### src/rtl/dmawr2tlp_pkg.sv
// Shared types for the DMA write path: 64-bit AXIS beat with 2-bit sync
// sideband and the 32->64 pack state.
package dmawr2tlp_pkg;

  localparam logic [1:0] SYNC_NONE = 2'b00;
  localparam logic [1:0] SYNC_SOL  = 2'b01;
  localparam logic [1:0] SYNC_EOL  = 2'b10;

  typedef enum logic {
    PK_EMPTY,
    PK_HALF
  } pack_state_t;

  typedef struct packed {
    logic [63:0] data;
    logic [1:0]  user;
  } axis64_beat_t;

  // Build a beat from two 32-bit halves (first word in the low half).
  function automatic axis64_beat_t mk_beat(input logic [31:0] hi,
                                           input logic [31:0] lo,
                                           input logic        eol,
                                           input logic        sol);
    axis64_beat_t b;
    b.data = {hi, lo};
    b.user = (eol ? SYNC_EOL : SYNC_NONE) | (sol ? SYNC_SOL : SYNC_NONE);
    return b;
  endfunction

endpackage

### src/rtl/axis_pixel_packer64_skid.sv
// Generic 2-entry AXIS register slice: main register drives the output,
// skid register catches one beat while the output is stalled.
// o_ready depends only on flops (skid empty).
module axis_skid_buffer #(
  parameter int unsigned WIDTH = 66
) (
  input  logic             i_clk,
  input  logic             i_rst,
  input  logic             i_valid,
  input  logic [WIDTH-1:0] i_data,
  output logic             o_ready,
  output logic             o_valid,
  output logic [WIDTH-1:0] o_data,
  input  logic             i_ready
);

  logic             r_main_valid, r_skid_valid;
  logic [WIDTH-1:0] r_main, r_skid;
  logic             w_main_valid_nxt, w_skid_valid_nxt;
  logic [WIDTH-1:0] w_main_nxt, w_skid_nxt;
  logic             w_drain;

  assign w_drain = r_main_valid & i_ready;

  // Next-state: refill main from skid first, otherwise take the new beat.
  always_comb begin
    w_main_valid_nxt = r_main_valid;
    w_skid_valid_nxt = r_skid_valid;
    w_main_nxt       = r_main;
    w_skid_nxt       = r_skid;
    if (r_skid_valid) begin
      if (w_drain) begin
        w_main_nxt       = r_skid;
        w_skid_valid_nxt = 1'b0;
      end
    end else if (i_valid) begin
      if (!r_main_valid || w_drain) begin
        w_main_nxt       = i_data;
        w_main_valid_nxt = 1'b1;
      end else begin
        w_skid_nxt       = i_data;
        w_skid_valid_nxt = 1'b1;
      end
    end else if (w_drain) begin
      w_main_valid_nxt = 1'b0;
    end
  end

  // Slice registers.
  always_ff @(posedge i_clk or posedge i_rst) begin
    if (i_rst) begin
      r_main_valid <= 1'b0;
      r_skid_valid <= 1'b0;
      r_main       <= '0;
      r_skid       <= '0;
    end else begin
      r_main_valid <= w_main_valid_nxt;
      r_skid_valid <= w_skid_valid_nxt;
      r_main       <= w_main_nxt;
      r_skid       <= w_skid_nxt;
    end
  end

  assign o_ready = ~r_skid_valid;
  assign o_valid = r_main_valid;
  assign o_data  = r_main;

endmodule

### src/rtl/axis_pixel_packer64.sv
// Packs a 32-bit video AXIS stream into 64-bit beats with the 2-bit
// SOL/EOL sideband for the DMA write engine; pads odd lines, flags SOL
// inside an open line and counts completed output lines.
module axis_pixel_packer64
  import dmawr2tlp_pkg::*;
#(
  parameter logic [31:0] PAD_DATA       = 32'h0000_0000,
  parameter int unsigned LINE_CNT_WIDTH = 16
) (
  input  logic                      axi_clk,
  input  logic                      axi_reset,
  input  logic                      s_axis_tvalid,
  output logic                      s_axis_tready,
  input  logic [31:0]               s_axis_tdata,
  input  logic                      s_axis_tuser,
  input  logic                      s_axis_tlast,
  output logic                      m_axis_tvalid,
  input  logic                      m_axis_tready,
  output logic [63:0]               m_axis_tdata,
  output logic [1:0]                m_axis_tuser,
  output logic                      m_axis_tlast,
  input  logic                      clr_status,
  output logic [LINE_CNT_WIDTH-1:0] line_count,
  output logic                      err_sol_midline
);

  pack_state_t               r_state, w_state_nxt;
  logic [31:0]               r_low, w_low_nxt;
  logic                      r_low_sol, w_low_sol_nxt;
  logic                      r_line_open, w_line_open_nxt;
  logic                      r_pend_valid, w_pend_valid_nxt;
  axis64_beat_t              r_pend, w_pend_nxt;
  logic                      r_err;
  logic [LINE_CNT_WIDTH-1:0] r_line_count;
  logic                      r_started;

  logic                      w_accept, w_midline_sol;
  logic                      w_push;
  axis64_beat_t              w_push_beat, w_out_beat;
  logic                      w_skid_ready, w_out_valid;

  // Input stalls while the skid is occupied or a second beat is parked.
  assign s_axis_tready = r_started & w_skid_ready & ~r_pend_valid;
  assign w_accept      = s_axis_tvalid & s_axis_tready;
  assign w_midline_sol = w_accept & s_axis_tuser & r_line_open;

  // Pack FSM next-state and beat generation.
  // A SOL+EOL word arriving in HALF of an open line needs two beats in one
  // cycle (pad-close plus the single-beat line); the second is parked in
  // r_pend and pushed once the slice has room, holding off input meanwhile.
  always_comb begin
    w_state_nxt      = r_state;
    w_low_nxt        = r_low;
    w_low_sol_nxt    = r_low_sol;
    w_line_open_nxt  = r_line_open;
    w_pend_valid_nxt = r_pend_valid;
    w_pend_nxt       = r_pend;
    w_push           = 1'b0;
    w_push_beat      = '0;
    if (r_pend_valid) begin
      if (w_skid_ready) begin
        w_push           = 1'b1;
        w_push_beat      = r_pend;
        w_pend_valid_nxt = 1'b0;
      end
    end else if (w_accept) begin
      w_line_open_nxt = ~s_axis_tlast;
      case (r_state)
        PK_EMPTY: begin
          if (s_axis_tlast) begin
            w_push      = 1'b1;
            w_push_beat = mk_beat(PAD_DATA, s_axis_tdata, 1'b1, s_axis_tuser);
          end else begin
            w_low_nxt     = s_axis_tdata;
            w_low_sol_nxt = s_axis_tuser;
            w_state_nxt   = PK_HALF;
          end
        end
        PK_HALF: begin
          if (w_midline_sol) begin
            w_push      = 1'b1;
            w_push_beat = mk_beat(PAD_DATA, r_low, 1'b1, r_low_sol);
            if (s_axis_tlast) begin
              w_pend_valid_nxt = 1'b1;
              w_pend_nxt       = mk_beat(PAD_DATA, s_axis_tdata, 1'b1, 1'b1);
              w_state_nxt      = PK_EMPTY;
            end else begin
              w_low_nxt     = s_axis_tdata;
              w_low_sol_nxt = 1'b1;
            end
          end else begin
            w_push      = 1'b1;
            w_push_beat = mk_beat(s_axis_tdata, r_low, s_axis_tlast, r_low_sol);
            w_state_nxt = PK_EMPTY;
          end
        end
        default: w_state_nxt = PK_EMPTY;
      endcase
    end
  end

  // Pack state registers.
  always_ff @(posedge axi_clk or posedge axi_reset) begin
    if (axi_reset) begin
      r_state      <= PK_EMPTY;
      r_low        <= '0;
      r_low_sol    <= 1'b0;
      r_line_open  <= 1'b0;
      r_pend_valid <= 1'b0;
      r_pend       <= '0;
      r_started    <= 1'b0;
    end else begin
      r_state      <= w_state_nxt;
      r_low        <= w_low_nxt;
      r_low_sol    <= w_low_sol_nxt;
      r_line_open  <= w_line_open_nxt;
      r_pend_valid <= w_pend_valid_nxt;
      r_pend       <= w_pend_nxt;
      r_started    <= 1'b1;
    end
  end

  axis_skid_buffer #(
    .WIDTH($bits(axis64_beat_t))
  ) u_skid (
    .i_clk   (axi_clk),
    .i_rst   (axi_reset),
    .i_valid (w_push),
    .i_data  (w_push_beat),
    .o_ready (w_skid_ready),
    .o_valid (w_out_valid),
    .o_data  (w_out_beat),
    .i_ready (m_axis_tready)
  );

  assign m_axis_tvalid = w_out_valid;
  assign m_axis_tdata  = w_out_beat.data;
  assign m_axis_tuser  = w_out_beat.user;
  assign m_axis_tlast  = w_out_beat.user[1];

  // Status: line counter (clear beats increment) and sticky SOL error
  // (a new error in the clear cycle is kept so it is not lost).
  always_ff @(posedge axi_clk or posedge axi_reset) begin
    if (axi_reset) begin
      r_line_count <= '0;
      r_err        <= 1'b0;
    end else begin
      if (clr_status)
        r_line_count <= '0;
      else if (w_out_valid && m_axis_tready && w_out_beat.user[1])
        r_line_count <= r_line_count + 1'b1;
      if (w_midline_sol)
        r_err <= 1'b1;
      else if (clr_status)
        r_err <= 1'b0;
    end
  end

  assign line_count      = r_line_count;
  assign err_sol_midline = r_err;

endmodule

### config.mk
export PLATFORM = ihp-sg13g2
export DESIGN_NAME = axis_pixel_packer64
export DESIGN_NICKNAME = d
export VERILOG_FILES = /design/src/rtl/dmawr2tlp_pkg.sv /design/src/rtl/axis_pixel_packer64_skid.sv /design/src/rtl/axis_pixel_packer64.sv
export SDC_FILE = /design/constraint.sdc
export NUM_CORES = 1
export LEC_CHECK = 0
export BUFFER_PORTS_ARGS = -buffer_cell sg13g2_buf_2
export CORE_UTILIZATION = 53
export DETAILED_ROUTE_END_ITERATION = 12
export HOLD_SLACK_MARGIN = 0.1
export PLACE_DENSITY = 0.79
export SETUP_SLACK_MARGIN = 0.5
export SLEW_MARGIN = 20
export SYNTH_ARGS = -nofsm -noshare
export SYNTH_HDL_FRONTEND = slang
export SYNTH_HIERARCHICAL = 1
export SYNTH_SLANG_ARGS = --single-unit
export TNS_END_PERCENT = 100
### constraint.sdc
create_clock -name axi_clk -period 2.6 [get_ports axi_clk]
set_input_delay 0.13 -clock axi_clk [delete_from_list [all_inputs] [get_ports axi_clk]]
set_output_delay 0.13 -clock axi_clk [all_outputs]
set_load 0.02 [all_outputs]
# Word-level counts from Yosys, hierarchy flattened
# Index checks and enable logic that the tools add are counted.
word_totals:
  out_inout_bits: 86
  elab_cells: 91
  in_bits: 39
  regBits: 221
classes:
  reduce_logical: 16
  n_eq_ne: 5
  bitwise_logic: 12
  mux: 43
  n_addsub: 1
op_table:
  columns: ["op", "count"]
  rows:
  - ["two-way mux 66 bit", 7]
  - ["one-hot mux 66 bit (2 select lines)", 1]
  - ["two-way mux 32 bit", 2]
  - ["one-hot mux 32 bit (2 select lines)", 1]
  - ["two-way mux 34 bit", 1]
  - ["two-way mux 16 bit", 2]
  - ["two-way mux 1 bit", 25]
  - ["adder 16 x 1 -> 16 bit (second input constant)", 1]
  - ["AND reduction 3 bit", 4]
  - ["AND reduction 5 bit", 2]
  - ["nonzero test 2 bit", 5]
  - ["inequality test 2 bit (second input constant)", 4]
  - ["AND 1 bit", 6]
  - ["one-hot mux 1 bit (2 select lines)", 3]
  - ["inverter 1 bit", 5]
  - ["logical AND 1 bit", 2]
  - ["two-way mux 2 bit", 1]
  - ["inequality test 2 x 1 -> 1 bit (second input constant)", 1]
  - ["OR 2 x 1 -> 2 bit", 1]
  - ["AND reduction 2 bit", 1]
  - ["zero test 1 bit", 1]
  - ["logical OR 1 bit", 1]

# Longest topological paths before layout
# Gate-level depths: netlist (run 1).
depth:
  ltp_word: 13
  ltp_mapped: 13
  depth_no_buf: 7

# Hierarchy
# Netlist (run 1), hierarchy kept.
by_module_without_submodules:
  columns: ["module", "area_each_um2", "cells_each", "instances", "seq_area_each_um2"]
  rows:
  - ["axis_skid_buffer", 10799.2, 368, 1, 6564.5]
  - ["axis_pixel_packer64", 8125.5, 417, 1, 4262.0]

# Least setup slack after synthesis (run 1)
# Ideal clock, no wire load.
synth_timing:
  path_kind: "reg2reg"
  startpoint: "register u_skid.r_skid_valid"
  endpoint: "register u_skid.r_skid[0]"
  arrival_ps: 1394
  slack_ps: 1088
  setup_ps: 118
  stages_incl_launch_ff: 14
  n_path_buf: 6
  required_time_ps: 2482
  synth_period_minus_slack_ps: 1512
  cell_sequence: "dfrbpq_1 buf_8 inv_2 nand3b_1 buf_4 or2_1 buf_4 o21ai_1 nor2b_2 nand3b_1 buf_2 buf_8 buf_8 mux2_1"
synth_via:
  elab_cells_between_ends: 14
  cone_classes: "mux (7); bitwise (6); reduce/logical (1)"
synth_lines:
  columns: ["item", "line", "source"]
  rows:
  - ["start: declaration", "axis_pixel_packer64_skid.sv:17", "logic r_main_valid, r_skid_valid;"]
  - ["start signal: assignment", "axis_pixel_packer64_skid.sv:58", "r_skid_valid <= w_skid_valid_nxt;"]
  - ["inverter 1 bit (no source line)", null, null]
  - ["net w_skid_ready", "axis_pixel_packer64.sv:40", "logic w_skid_ready, w_out_valid;"]
  - ["AND 1 bit (2 in a row)", "axis_pixel_packer64.sv:43", "assign s_axis_tready = r_started & w_skid_ready & ~r_pend_valid;"]
  - ["AND 1 bit", "axis_pixel_packer64.sv:44", "assign w_accept = s_axis_tvalid & s_axis_tready;"]
  - ["two-way mux 1 bit", "axis_pixel_packer64.sv:66", "end else if (w_accept) begin"]
  - ["two-way mux 1 bit", "axis_pixel_packer64.sv:60", "if (r_pend_valid) begin"]
  - ["net w_push", "axis_pixel_packer64.sv:38", "logic w_push;"]
  - ["AND reduction 3 bit (no source line)", null, null]
  - ["end signal: assignment", "axis_pixel_packer64_skid.sv:60", "r_skid <= w_skid_nxt;"]
  - ["end: declaration", "axis_pixel_packer64_skid.sv:18", "logic [WIDTH-1:0] r_main, r_skid;"]
# The timed path passes the listed nets, and every way through them passes these cells.
# A chain may end at the register's enable or synchronous reset.

# Worst setup path in the final report (run 1)
layout_timing:
  startpoint: "register u_skid.r_skid_valid"
  endpoint: "register u_skid.r_main[52] (netlist: u_skid/o_data[52])"
layout_via:
  elab_cells_between_ends: 20
  cone_classes: "eq/ne (1); mux (10); bitwise (6); reduce/logical (3)"
layout_lines:
  columns: ["item", "line", "source"]
  rows:
  - ["inverter 1 bit (no source line)", null, null]
  - ["net w_skid_ready", "axis_pixel_packer64.sv:40", null]
  - ["AND 1 bit (2 in a row)", "axis_pixel_packer64.sv:43", null]
  - ["AND 1 bit", "axis_pixel_packer64.sv:44", null]
  - ["two-way mux 1 bit", "axis_pixel_packer64.sv:66", null]
  - ["two-way mux 1 bit", "axis_pixel_packer64.sv:60", null]
  - ["net w_push", "axis_pixel_packer64.sv:38", null]
  - ["nonzero test 2 bit (no source line)", null, null]
  - ["AND reduction 3 bit (no source line)", null, null]
  - ["end signal: assignment", "axis_pixel_packer64_skid.sv:59", "r_main <= w_main_nxt;"]
  - ["end: declaration", "axis_pixel_packer64_skid.sv:18", null]
# The timed path passes the listed nets, and every way through them passes these cells. The select of a mux whose other input is x is not followed.

==> flow_summary.ini, run 1 <==
[synth]
netlist_area_um2 = 18900
yosysUniqueCellTypes = 32
syn-num-nets = 824
ys_seq_area_frac = 0.572
synth_compound_area_frac = 0.0415
synthCells = 785
synthXorXnorAreaFrac = 0.00537
syn_avg_cell_area_um2 = 24.1
muxShareOfSynthArea = 0.259
synthSimpleGateAreaFrac = 0.0515
synth_comb_area_leader = multiplexers
synth_warnings = 4
synth-seq-cells = 221

[setup_path]
cp.arrival_ps = 2110
worstSetupPathType = register to register
r2r_start = u_skid/r_skid_valid
regToRegSetupSlack_ps = 670
cp-start-kind = register
worstReg2RegEnd = u_skid/o_data[52]
cp-end-kind = register
reg2reg_depth = 9
cp.required_ps = 2780
path_max_fanout = 8
startpoint = u_skid/r_skid_valid

[sta]
drv_fanout = 0
whs_ps = 140
maxSlewViolCount = 0
fin_worst_skew_ps = 5.03
max_slew_margin = 0.892
setup_viol = 0
finalCriticalPeriod_ps = 1930
tightest_slew_ps = 272
fmax_mhz = 519
hold_viol = 0
rsz0062_at_grt = no
setup_tns_ps = 0
fin_crit_sh = 0.741

[clocking]
cts-buffers-inserted = 33
path_clk_slew_ps = 30
htreeDepth = 2
clk_latency_ps = 300
clockRootBuffer = buf_8
cts.path.max_buffers = 3
tritoncts = done
cts_sinks = 221

[floorplanning]
num_rows = 49
io-pin-count = 125
initial_core_util = 0.542
core_um2 = 34900
fp.dieArea_um2 = 50200
die_h_um = 224
n_tap_cell = 0
die_w_um = 224

[pwr]
leakage_nw = 990
power.total_mw = 10.8
vdd_drop_max_uv = 4950
power_density_nw_per_um2 = 496

[worst_hold_path]
hold_end = r_line_open
hold_class = input pin to register
whs_path_depth = 3
worstHoldStart = s_axis_tlast

[route]
wl_mm = 31.7
drtAntennaViolNets = 0
drc = 0
wl_per_cell_um = 30.7
firstDrtPassIters = 4
vias = 6493
vias_per_cell = 6.29
first_iter_violations = 325

[layout]
layout_common_cells = mux2_1, dfrbpq_1, buf_2, buf_1, inv_1
postLayoutCoreUtil = 0.625
syn_to_final_growth_pct = 15.3
final_cells = 1032
drive_above_1_share = 0.175
fillers = 1624
antennaDiodeCount = 0
nets = 1072
layout_commonest_cell = mux2_1

[grt]
antenna_found_initial = 0
grtUsageTotal = 0.0832
grt_first_pass_wirelength_mm = 50.1
overflow = 0
grt_pass1_vias = 7233
grt_max_degree = 9

[place]
port_buffers = 124
dp.cells = 954
place.gp.congestion = 0.524
hpwl_mm = 23.6

[status]
status = completed

[job]
drv_cap = 0
-- critical path, cell delays in order, from the launching register on --
cell and delay (ps):
dfrbpq_1 230, inv_2 90, nand3b_1 210, or2_1 230
o21ai_1 170, inv_1 60, a22oi_1 160, buf_1 270
buf_2 220, mux2_1 190
-- Yosys cell counts --
| cell | instances | area (µm²) |
|---|---|---|
| nor2b_2 | 1 | 12.7 |
| buf_4 | 8 | 116 |
| nor4_2 | 2 | 43.5 |
| and3_1 | 1 | 12.7 |
| inv_2 | 1 | 7.26 |
| nor2b_1 | 6 | 54.4 |
| buf_16 | 8 | 363 |
| nand3b_1 | 2 | 25.4 |
| dfrbpq_1 | 221 | 10800 |
| mux2_1 | 270 | 4900 |
| nor3_1 | 4 | 36.3 |
| and4_1 | 1 | 14.5 |
| a21oi_1 | 2 | 18.1 |
| buf_2 | 10 | 90.7 |
| and2_1 | 35 | 318 |
| nor2_1 | 18 | 131 |
| nand4_1 | 5 | 54.4 |
| buf_1 | 13 | 94.3 |
| a22oi_1 | 35 | 380 |
| or2_1 | 3 | 27.2 |
| buf_8 | 18 | 425 |
| nor4_1 | 5 | 54.4 |
| nand2b_1 | 3 | 27.2 |
| o21ai_1 | 40 | 363 |
| nand3_1 | 4 | 36.3 |
| xor2_1 | 6 | 87.1 |
| tiehi | 1 | 7.26 |
| inv_1 | 43 | 234 |
| nand2_1 | 14 | 102 |
| or3_1 | 2 | 25.4 |
| a21o_1 | 2 | 25.4 |
| xnor2_1 | 1 | 14.5 |
-- state kept, by name (all words and copies together), names as in the netlist, 16 cells and up --
| signal | cells |
|---|---|
| line_count | 16 |
| r_low | 32 |
| r_pend | 33 |
| u_skid/o_data | 66 |
| u_skid/r_skid | 66 |
-- area by class of cell --
cell class	instances	area, µm²	share of cell area
Clock buffer	34	1410	0.0647
Inverter	44	243	0.0111
Tie cell	1	7.26	0.000333
Timing Repair Buffer	270	2570	0.118
Multi-Input combinational cell	462	6760	0.310
Sequential cell	221	10800	0.496
-- where the power goes --
group          internal [mW]  switching [mW]
combinational           1.10           0.873
clock                   1.72           0.930
sequential              5.87           0.315
total                   8.70            2.12
-- stage by stage --
stage                     area [µm²]  setup WS [ps]
after floorplan                18900            757
after global placement         19700            647
after detailed placement       19700            514
after CTS                      21700            503
after global routing           21800            511
final                          21800            674
-- routing by layer --
metal | vias up | routed length, µm | track usage
Metal1 | 3430 | - | -
Metal2 | 2976 | 17400 | 0.211
Metal3 | 85 | 13700 | 0.131
Metal4 | 2 | 533 | 0
Metal5 | - | 0 | 0
-- kinds of logic after synthesis --
logic type,after synthesis
buf+inv,101
other cells,1
compound gates,79
flops,221
xor+xnor,7
mux,270
simple gates,106
-- what timing repair did --
item                       CTS  global route
setup endpoints to repair    0            80
hold endpoints to repair    70             0
setup buffers                0             8
gates resized for setup      0             2
hold buffers                36             0
-- worst max path at each step --
stage / endpoint / slack [ps] / cells after the start
global placement: u_skid/r_skid[14] / 650 / 9
finish: u_skid/o_data[52] / 670 / 9
detailed placement: u_skid/r_skid[47] / 510 / 9
global route: u_skid/o_data[49] / 510 / 9
CTS: u_skid/r_skid[15] / 500 / 9
floorplan: err_sol_midline / 760 / 1
No activity file was read; power rests on OpenSTA's default activity.
==> run 2, diff against run 1 <==
--- a/config.mk
+++ b/config.mk
@@ -5,11 +5,12 @@
 export SDC_FILE = /design/constraint.sdc
 export NUM_CORES = 1
 export LEC_CHECK = 0
+export ABC_AREA = 1
 export BUFFER_PORTS_ARGS = -buffer_cell sg13g2_buf_2
-export CORE_UTILIZATION = 53
+export CORE_UTILIZATION = 59
 export DETAILED_ROUTE_END_ITERATION = 12
 export HOLD_SLACK_MARGIN = 0.1
-export PLACE_DENSITY = 0.79
+export PLACE_DENSITY = 0.83
 export SETUP_SLACK_MARGIN = 0.5
 export SLEW_MARGIN = 20
 export SYNTH_ARGS = -nofsm -noshare
==> constraint.sdc (replaced) <==
create_clock -name axi_clk -period 2 [get_ports axi_clk]
set_input_delay 0.1 -clock axi_clk [delete_from_list [all_inputs] [get_ports axi_clk]]
set_output_delay 0.1 -clock axi_clk [all_outputs]
set_load 0.02 [all_outputs]
==> flow_summary.ini, run 2 <==
[pwr]
power_density_nw_per_um2 = 610
leakage_nw = 750
vdd_drop_max_uv = 37700

[job]
drv_cap = 0

[floorplanning]
n_tap_cell = 0
die_w_um = 218
fp.dieArea_um2 = 47700
core_um2 = 33200
die_h_um = 218
initial_core_util = 0.598
num_rows = 48
io-pin-count = 125

[setup_path]
worstSetupPathType = register to register
path_max_fanout = 8
cp-end-kind = register
cp.required_ps = 2190
cp-start-kind = register
cp.arrival_ps = 1670

[layout]
fillers = 1441
syn_to_final_growth_pct = 20.9
layout_commonest_cell = nand2_1
antennaDiodeCount = 0
postLayoutCoreUtil = 0.723
nets = 1693
drive_above_1_share = 0.165
layout_common_cells = nand2_1, dfrbpq_1, buf_2, nand3_1, o21ai_1

[route]
wl_mm = 42.6
drt-metal2-wl_mm = 20.7
vias = 10155
metal3_length_mm = 19.6
drtAntennaViolNets = 0
firstDrtPassIters = 5
vias_per_cell = 6.14
wl_per_cell_um = 25.8
first_iter_violations = 655
drc = 0
wl_metal4_mm = 2.30

[place]
port_buffers = 124
place.gp.congestion = 0.515
hpwl_mm = 31.0

[synth]
yosysUniqueCellTypes = 25
netlist_area_um2 = 19800
yosys.area.top_type_share = 0.546
synth_area_leader_cell = dfrbpq_1
ys_seq_area_frac = 0.546
synth-main-ff-cell = dfrbpq_1
synth_warnings = 4
synth.top_cells.by_count = nand2_1, dfrbpq_1, nand3_1, o21ai_1, inv_1
synth-seq-cells = 221
synth.most_common_cell = nand2_1
syn_avg_cell_area_um2 = 14.7
syn-num-nets = 1390
synthTopCellsByArea = dfrbpq_1, nand2_1, nand3_1, o21ai_1, inv_1
synthCells = 1351

[sta]
tightest_slew_ps = 264
fmax_mhz = 673
setup_viol = 0
setup_tns_ps = 0
rsz0062_at_grt = yes
whs_ps = 200
maxSlewViolCount = 0
hold_viol = 0
drv_fanout = 0
fin_worst_skew_ps = 5.90
max_slew_margin = 0.895
fin_crit_sh = 0.743
finalCriticalPeriod_ps = 1490

[grt]
use_metal3 = 0.187
use_metal2 = 0.271
antenna_found_initial = 0
overflow = 0
grt_first_pass_wirelength_mm = 64.5
grtUsageTotal = 0.113
grtUsagemetal4 = 0.00231
grt_pass1_vias = 9800
grt_busiest_layer = Metal2
grt_max_degree = 9

[clocking]
path_clk_slew_ps = 30
tritoncts = done
cts_sinks = 221
clockRootBuffer = buf_8
cts-buffers-inserted = 33
cts.path.max_buffers = 3
clk_latency_ps = 300
htreeDepth = 2

[status]
status = completed

[worst_hold_path]
hold_class = input pin to register
## run 2: changes by cell type in the layout (fill, tap and decap cells not counted), sizes merged, moves of 5 or more
cell	before	now
nor3	4	42
nand3	4	137
inv	44	128
nor4	7	2
xor2	6	0
nand2	14	553
a22oi	35	2
and2	35	0
buf	268	354
mux2	270	0
o21ai	40	137
## run 2: worst paths after layout
kind                                     end  depth (start not counted)  slack (ps)                 from
hold / removal                   r_line_open                          5         200        s_axis_tvalid
hold reg to reg            u_skid/r_skid[33]                          2         290    u_skid/r_skid[33]
setup / recovery           u_skid/o_data[17]                         15         510  u_skid/r_skid_valid
min in group asynchronous         r_pend[17]                          3         480            axi_reset
setup reg to reg           u_skid/o_data[17]                         15         510  u_skid/r_skid_valid
max in group asynchronous  u_skid/o_data[36]                          6         760            axi_reset
## run 2: layout make-up
cell class                 instances  area, µm²  area share
sequential                       221      10800       0.452
multi-input combinational        912       7450       0.311
timing repair buffer             357       3560       0.148
clock buffer                      34       1410      0.0589
inverter                         128        719      0.0300
tie                                1       7.26    0.000303
## run 2: kinds of logic after synthesis
family | share of synthesized area
buffers and inverters | 0.0854
DFF | 0.546
and+or+nand+nor | 0.300
AOI/OAI and AO/OA | 0.0684
other | 0.000366
## run 2: timing repair
| item | in CTS | in global routing |
|---|---|---|
| setup buffers | 6 | 17 |
| gates resized for setup | 43 | 72 |
| hold buffers | 37 | 0 |
| endpoints found under the setup margin | 153 | 172 |
| pin swaps | 2 | 7 |
| endpoints found under the hold margin | 79 | 0 |
## run 2: where the power goes
group          total, mW  internal [mW]  switching [mW]
Combinational       2.91           1.07            1.84
Clock               3.47           2.24            1.23
Sequential          8.24           7.77           0.475
Total               14.6           11.1            3.54
## run 2: critical path: stages (launching register included)
cell and delay [ps]:
dfrbpq_2 210, inv_4 40, inv_2 30, nor4_2 120, inv_2 80, buf_4 90, nor2_2 60, buf_2 110
buf_4 120, buf_4 120, nand2_1 60, nand3_1 60, nand2_1 70, nand2_1 60, nand3_1 90, nand2_1 40
## run 2: per-stage QoR
stage | total power [mW] | worst slack, ps | std cells | area (µm²)
finish | 14.6 | 514 | 1653 | 24000
floorplan | 9.92 | 465 | 1351 | 19900
CTS | 14.5 | 501 | 1636 | 23500
global placement | 10.8 | 368 | 1558 | 21300
detailed placement | 10.9 | 297 | 1559 | 21300
global route | 15.1 | 416 | 1653 | 24000
## run 2: routing by layer
metal   share of wire  vias up
Metal5        0.00040        -
Metal4          0.054        2
Metal3           0.46      395
Metal2           0.49     4702
Metal1              -     5056
==> run 3, diff against run 2 <==
--- a/config.mk
+++ b/config.mk
@@ -5,12 +5,12 @@
 export SDC_FILE = /design/constraint.sdc
 export NUM_CORES = 1
 export LEC_CHECK = 0
-export ABC_AREA = 1
+export ABC_AREA = 0
 export BUFFER_PORTS_ARGS = -buffer_cell sg13g2_buf_2
-export CORE_UTILIZATION = 59
+export CORE_UTILIZATION = 58
 export DETAILED_ROUTE_END_ITERATION = 12
 export HOLD_SLACK_MARGIN = 0.1
-export PLACE_DENSITY = 0.83
+export PLACE_DENSITY = 0.82
 export SETUP_SLACK_MARGIN = 0.5
 export SLEW_MARGIN = 20
 export SYNTH_ARGS = -nofsm -noshare
==> constraint.sdc (replaced) <==
create_clock -name axi_clk -period 1.4 [get_ports axi_clk]
set_input_delay 0.07 -clock axi_clk [delete_from_list [all_inputs] [get_ports axi_clk]]
set_output_delay 0.07 -clock axi_clk [all_outputs]
set_load 0.02 [all_outputs]
==> flow_summary.ini, run 3 (synthesis gave the netlist of run 1 again) <==
[clocking]
clockRootBuffer = buf_8
path_clk_slew_ps = 30
cts-buffers-inserted = 33
tritoncts = done
htreeDepth = 2
cts_sinks = 221
cts.path.max_buffers = 3
clk_latency_ps = 300

[setup_path]
cp.arrival_ps = 1640
cp-end-kind = register
cp.required_ps = 1580
worstReg2RegEnd = u_skid/r_skid[50]
reg2reg_depth = 10
cp-start-kind = register
worstSetupPathType = register to register
path_max_fanout = 8
regToRegSetupSlack_ps = -60
r2r_start = u_skid/r_skid_valid

[route]
first_iter_violations = 362
drc = 0
drtAntennaViolNets = 0
wl_per_cell_um = 31.6
vias_per_cell = 6.30
wl_mm = 35.3
metal3_length_mm = 14.7
wl_metal4_um = 910
firstDrtPassIters = 7
vias = 7038
drt-metal2-wl_mm = 19.7

[worst_hold_path]
whs_path_depth = 4
hold_class = input pin to register
hold_end = u_skid/r_skid[0]
worstHoldStart = s_axis_tuser

[pwr]
power_switching_share = 0.199
power_density_nw_per_um2 = 876
power.total_mw = 21.1
pwr-share-seq = 0.544
vdd_drop_max_uv = 12300
p_switching_mw = 4.20
p_int_mw = 16.9
leakage_nw = 736
clock_power_share = 0.233
p_comb_frac = 0.223

[floorplanning]
die_h_um = 216
io-pin-count = 125
num_rows = 47
core_um2 = 32000
initial_core_util = 0.592
fp.dieArea_um2 = 46500
die_w_um = 216
n_tap_cell = 0

[grt]
grt_max_degree = 9
grtUsageTotal = 0.0978
grt_first_pass_wirelength_mm = 53.2
antenna_found_initial = 0
grt_pass1_vias = 7452
overflow = 0

[place]
port_buffers = 124
place.gp.congestion = 0.503
hpwl_mm = 24.2
placed_area_um2 = 20500

[sta]
drv_fanout = 0
hold_viol = 0
tightest_slew_ps = 261
fin_worst_skew_ps = 7.63
setup_slack_ps = -57.5
maxSlewViolCount = 0
setup_viol = 105
finalCriticalPeriod_ps = 1460
rsz0062_at_grt = yes
fmax_mhz = 686
fin_crit_sh = 1.04
max_slew_margin = 0.896

[layout]
final_cell_area_um2 = 24200
nets = 1158
drive_above_1_share = 0.246
antennaDiodeCount = 0
postLayoutCoreUtil = 0.755
syn_to_final_growth_pct = 27.6
layout_common_cells = mux2_1, dfrbpq_1, buf_2, buf_1, buf_16
layout_commonest_cell = mux2_1

[job]
drv_cap = 0

[status]
failed_checks = negative setup slack
status = complete, but fails checks
## run 3: changes by cell type in the layout (fill, tap and decap cells not counted), moves of 16 or more
| cell | before | now |
|---|---|---|
| buf_2 | 161 | 143 |
| nor3_2 | 20 | 4 |
| mux2_1 | 0 | 270 |
| nand3_1 | 137 | 4 |
| inv_1 | 120 | 40 |
| buf_4 | 31 | 6 |
| o21ai_1 | 137 | 40 |
| nand2_1 | 546 | 11 |
| buf_8 | 13 | 45 |
| and2_1 | 0 | 35 |
| a22oi_1 | 2 | 35 |
| nor3_1 | 22 | 0 |
| buf_16 | 28 | 52 |
## run 3: worst max path at each step
stage,from,to,slack [ps],cells past startpoint
global route,u_skid/r_skid_valid,u_skid/r_skid[15],-120,10
global placement,u_skid/r_skid_valid,u_skid/o_data[41],-1,10
finish,u_skid/r_skid_valid,u_skid/r_skid[50],-60,10
CTS,u_skid/r_skid_valid,u_skid/r_skid[35],8,10
floorplan,u_skid/r_skid_valid,u_skid/r_skid[0],-70,13
detailed placement,u_skid/r_skid_valid,u_skid/o_data[7],-70,11
## run 3: per-stage QoR
stage,hold WS (ps),setup slack [ps],instances,TNS (ps)
CTS,117,7.98,1093,0
global placement,270,-1.32,991,-1.32
floorplan,153,-66.9,785,-5150
detailed placement,271,-65.6,991,-2290
global route,140,-124,1118,-13020
finish,137,-57.5,1118,-2990
## run 3: routing by layer
layer,share of wire,vias up,global-route usage
Metal1,-,3590,-
Metal2,0.56,3299,0.249
Metal3,0.42,149,0.149
Metal4,0.026,0,0.00313
Metal5,0,-,0
## run 3: repair_timing
item / in CTS / in global routing
pin swaps: 16 / 18
hold buffers: 35 / 0
resized for setup: 85 / 38
setup buffers: 33 / 25
hold endpoints to repair: 101 / 0
endpoints found under the setup margin: 217 / 218
## run 3: area by class of cell
class                   instances  area (µm²)
flip-flops and latches        221       10800
fillers                      1151        7830
multi-input cells             462        6860
repair buffers                356        4760
clock buffers                  34        1410
inverters                      44         276
tie cells                       1        7.26
## run 3: power by group through the flow
stage               Combinational [mW]  Clock (mW)  Sequential [mW]
floorplan                         2.84           0             11.7
finish                            4.71        4.92             11.5
detailed placement                3.93           0             11.6
global route                      5.00        5.17             11.7
CTS                               4.50        4.94             11.5
global placement                  3.85           0             11.5
## run 3: worst max-delay path: stages, from the launching register on
cell	delay, ps
dfrbpq_2	210
inv_8	30
nand3b_1	90
or2_1	130
o21ai_1	170
nor2b_2	170
nand3b_1	120
buf_8	120
buf_16	90
buf_16	80
mux2_1	130
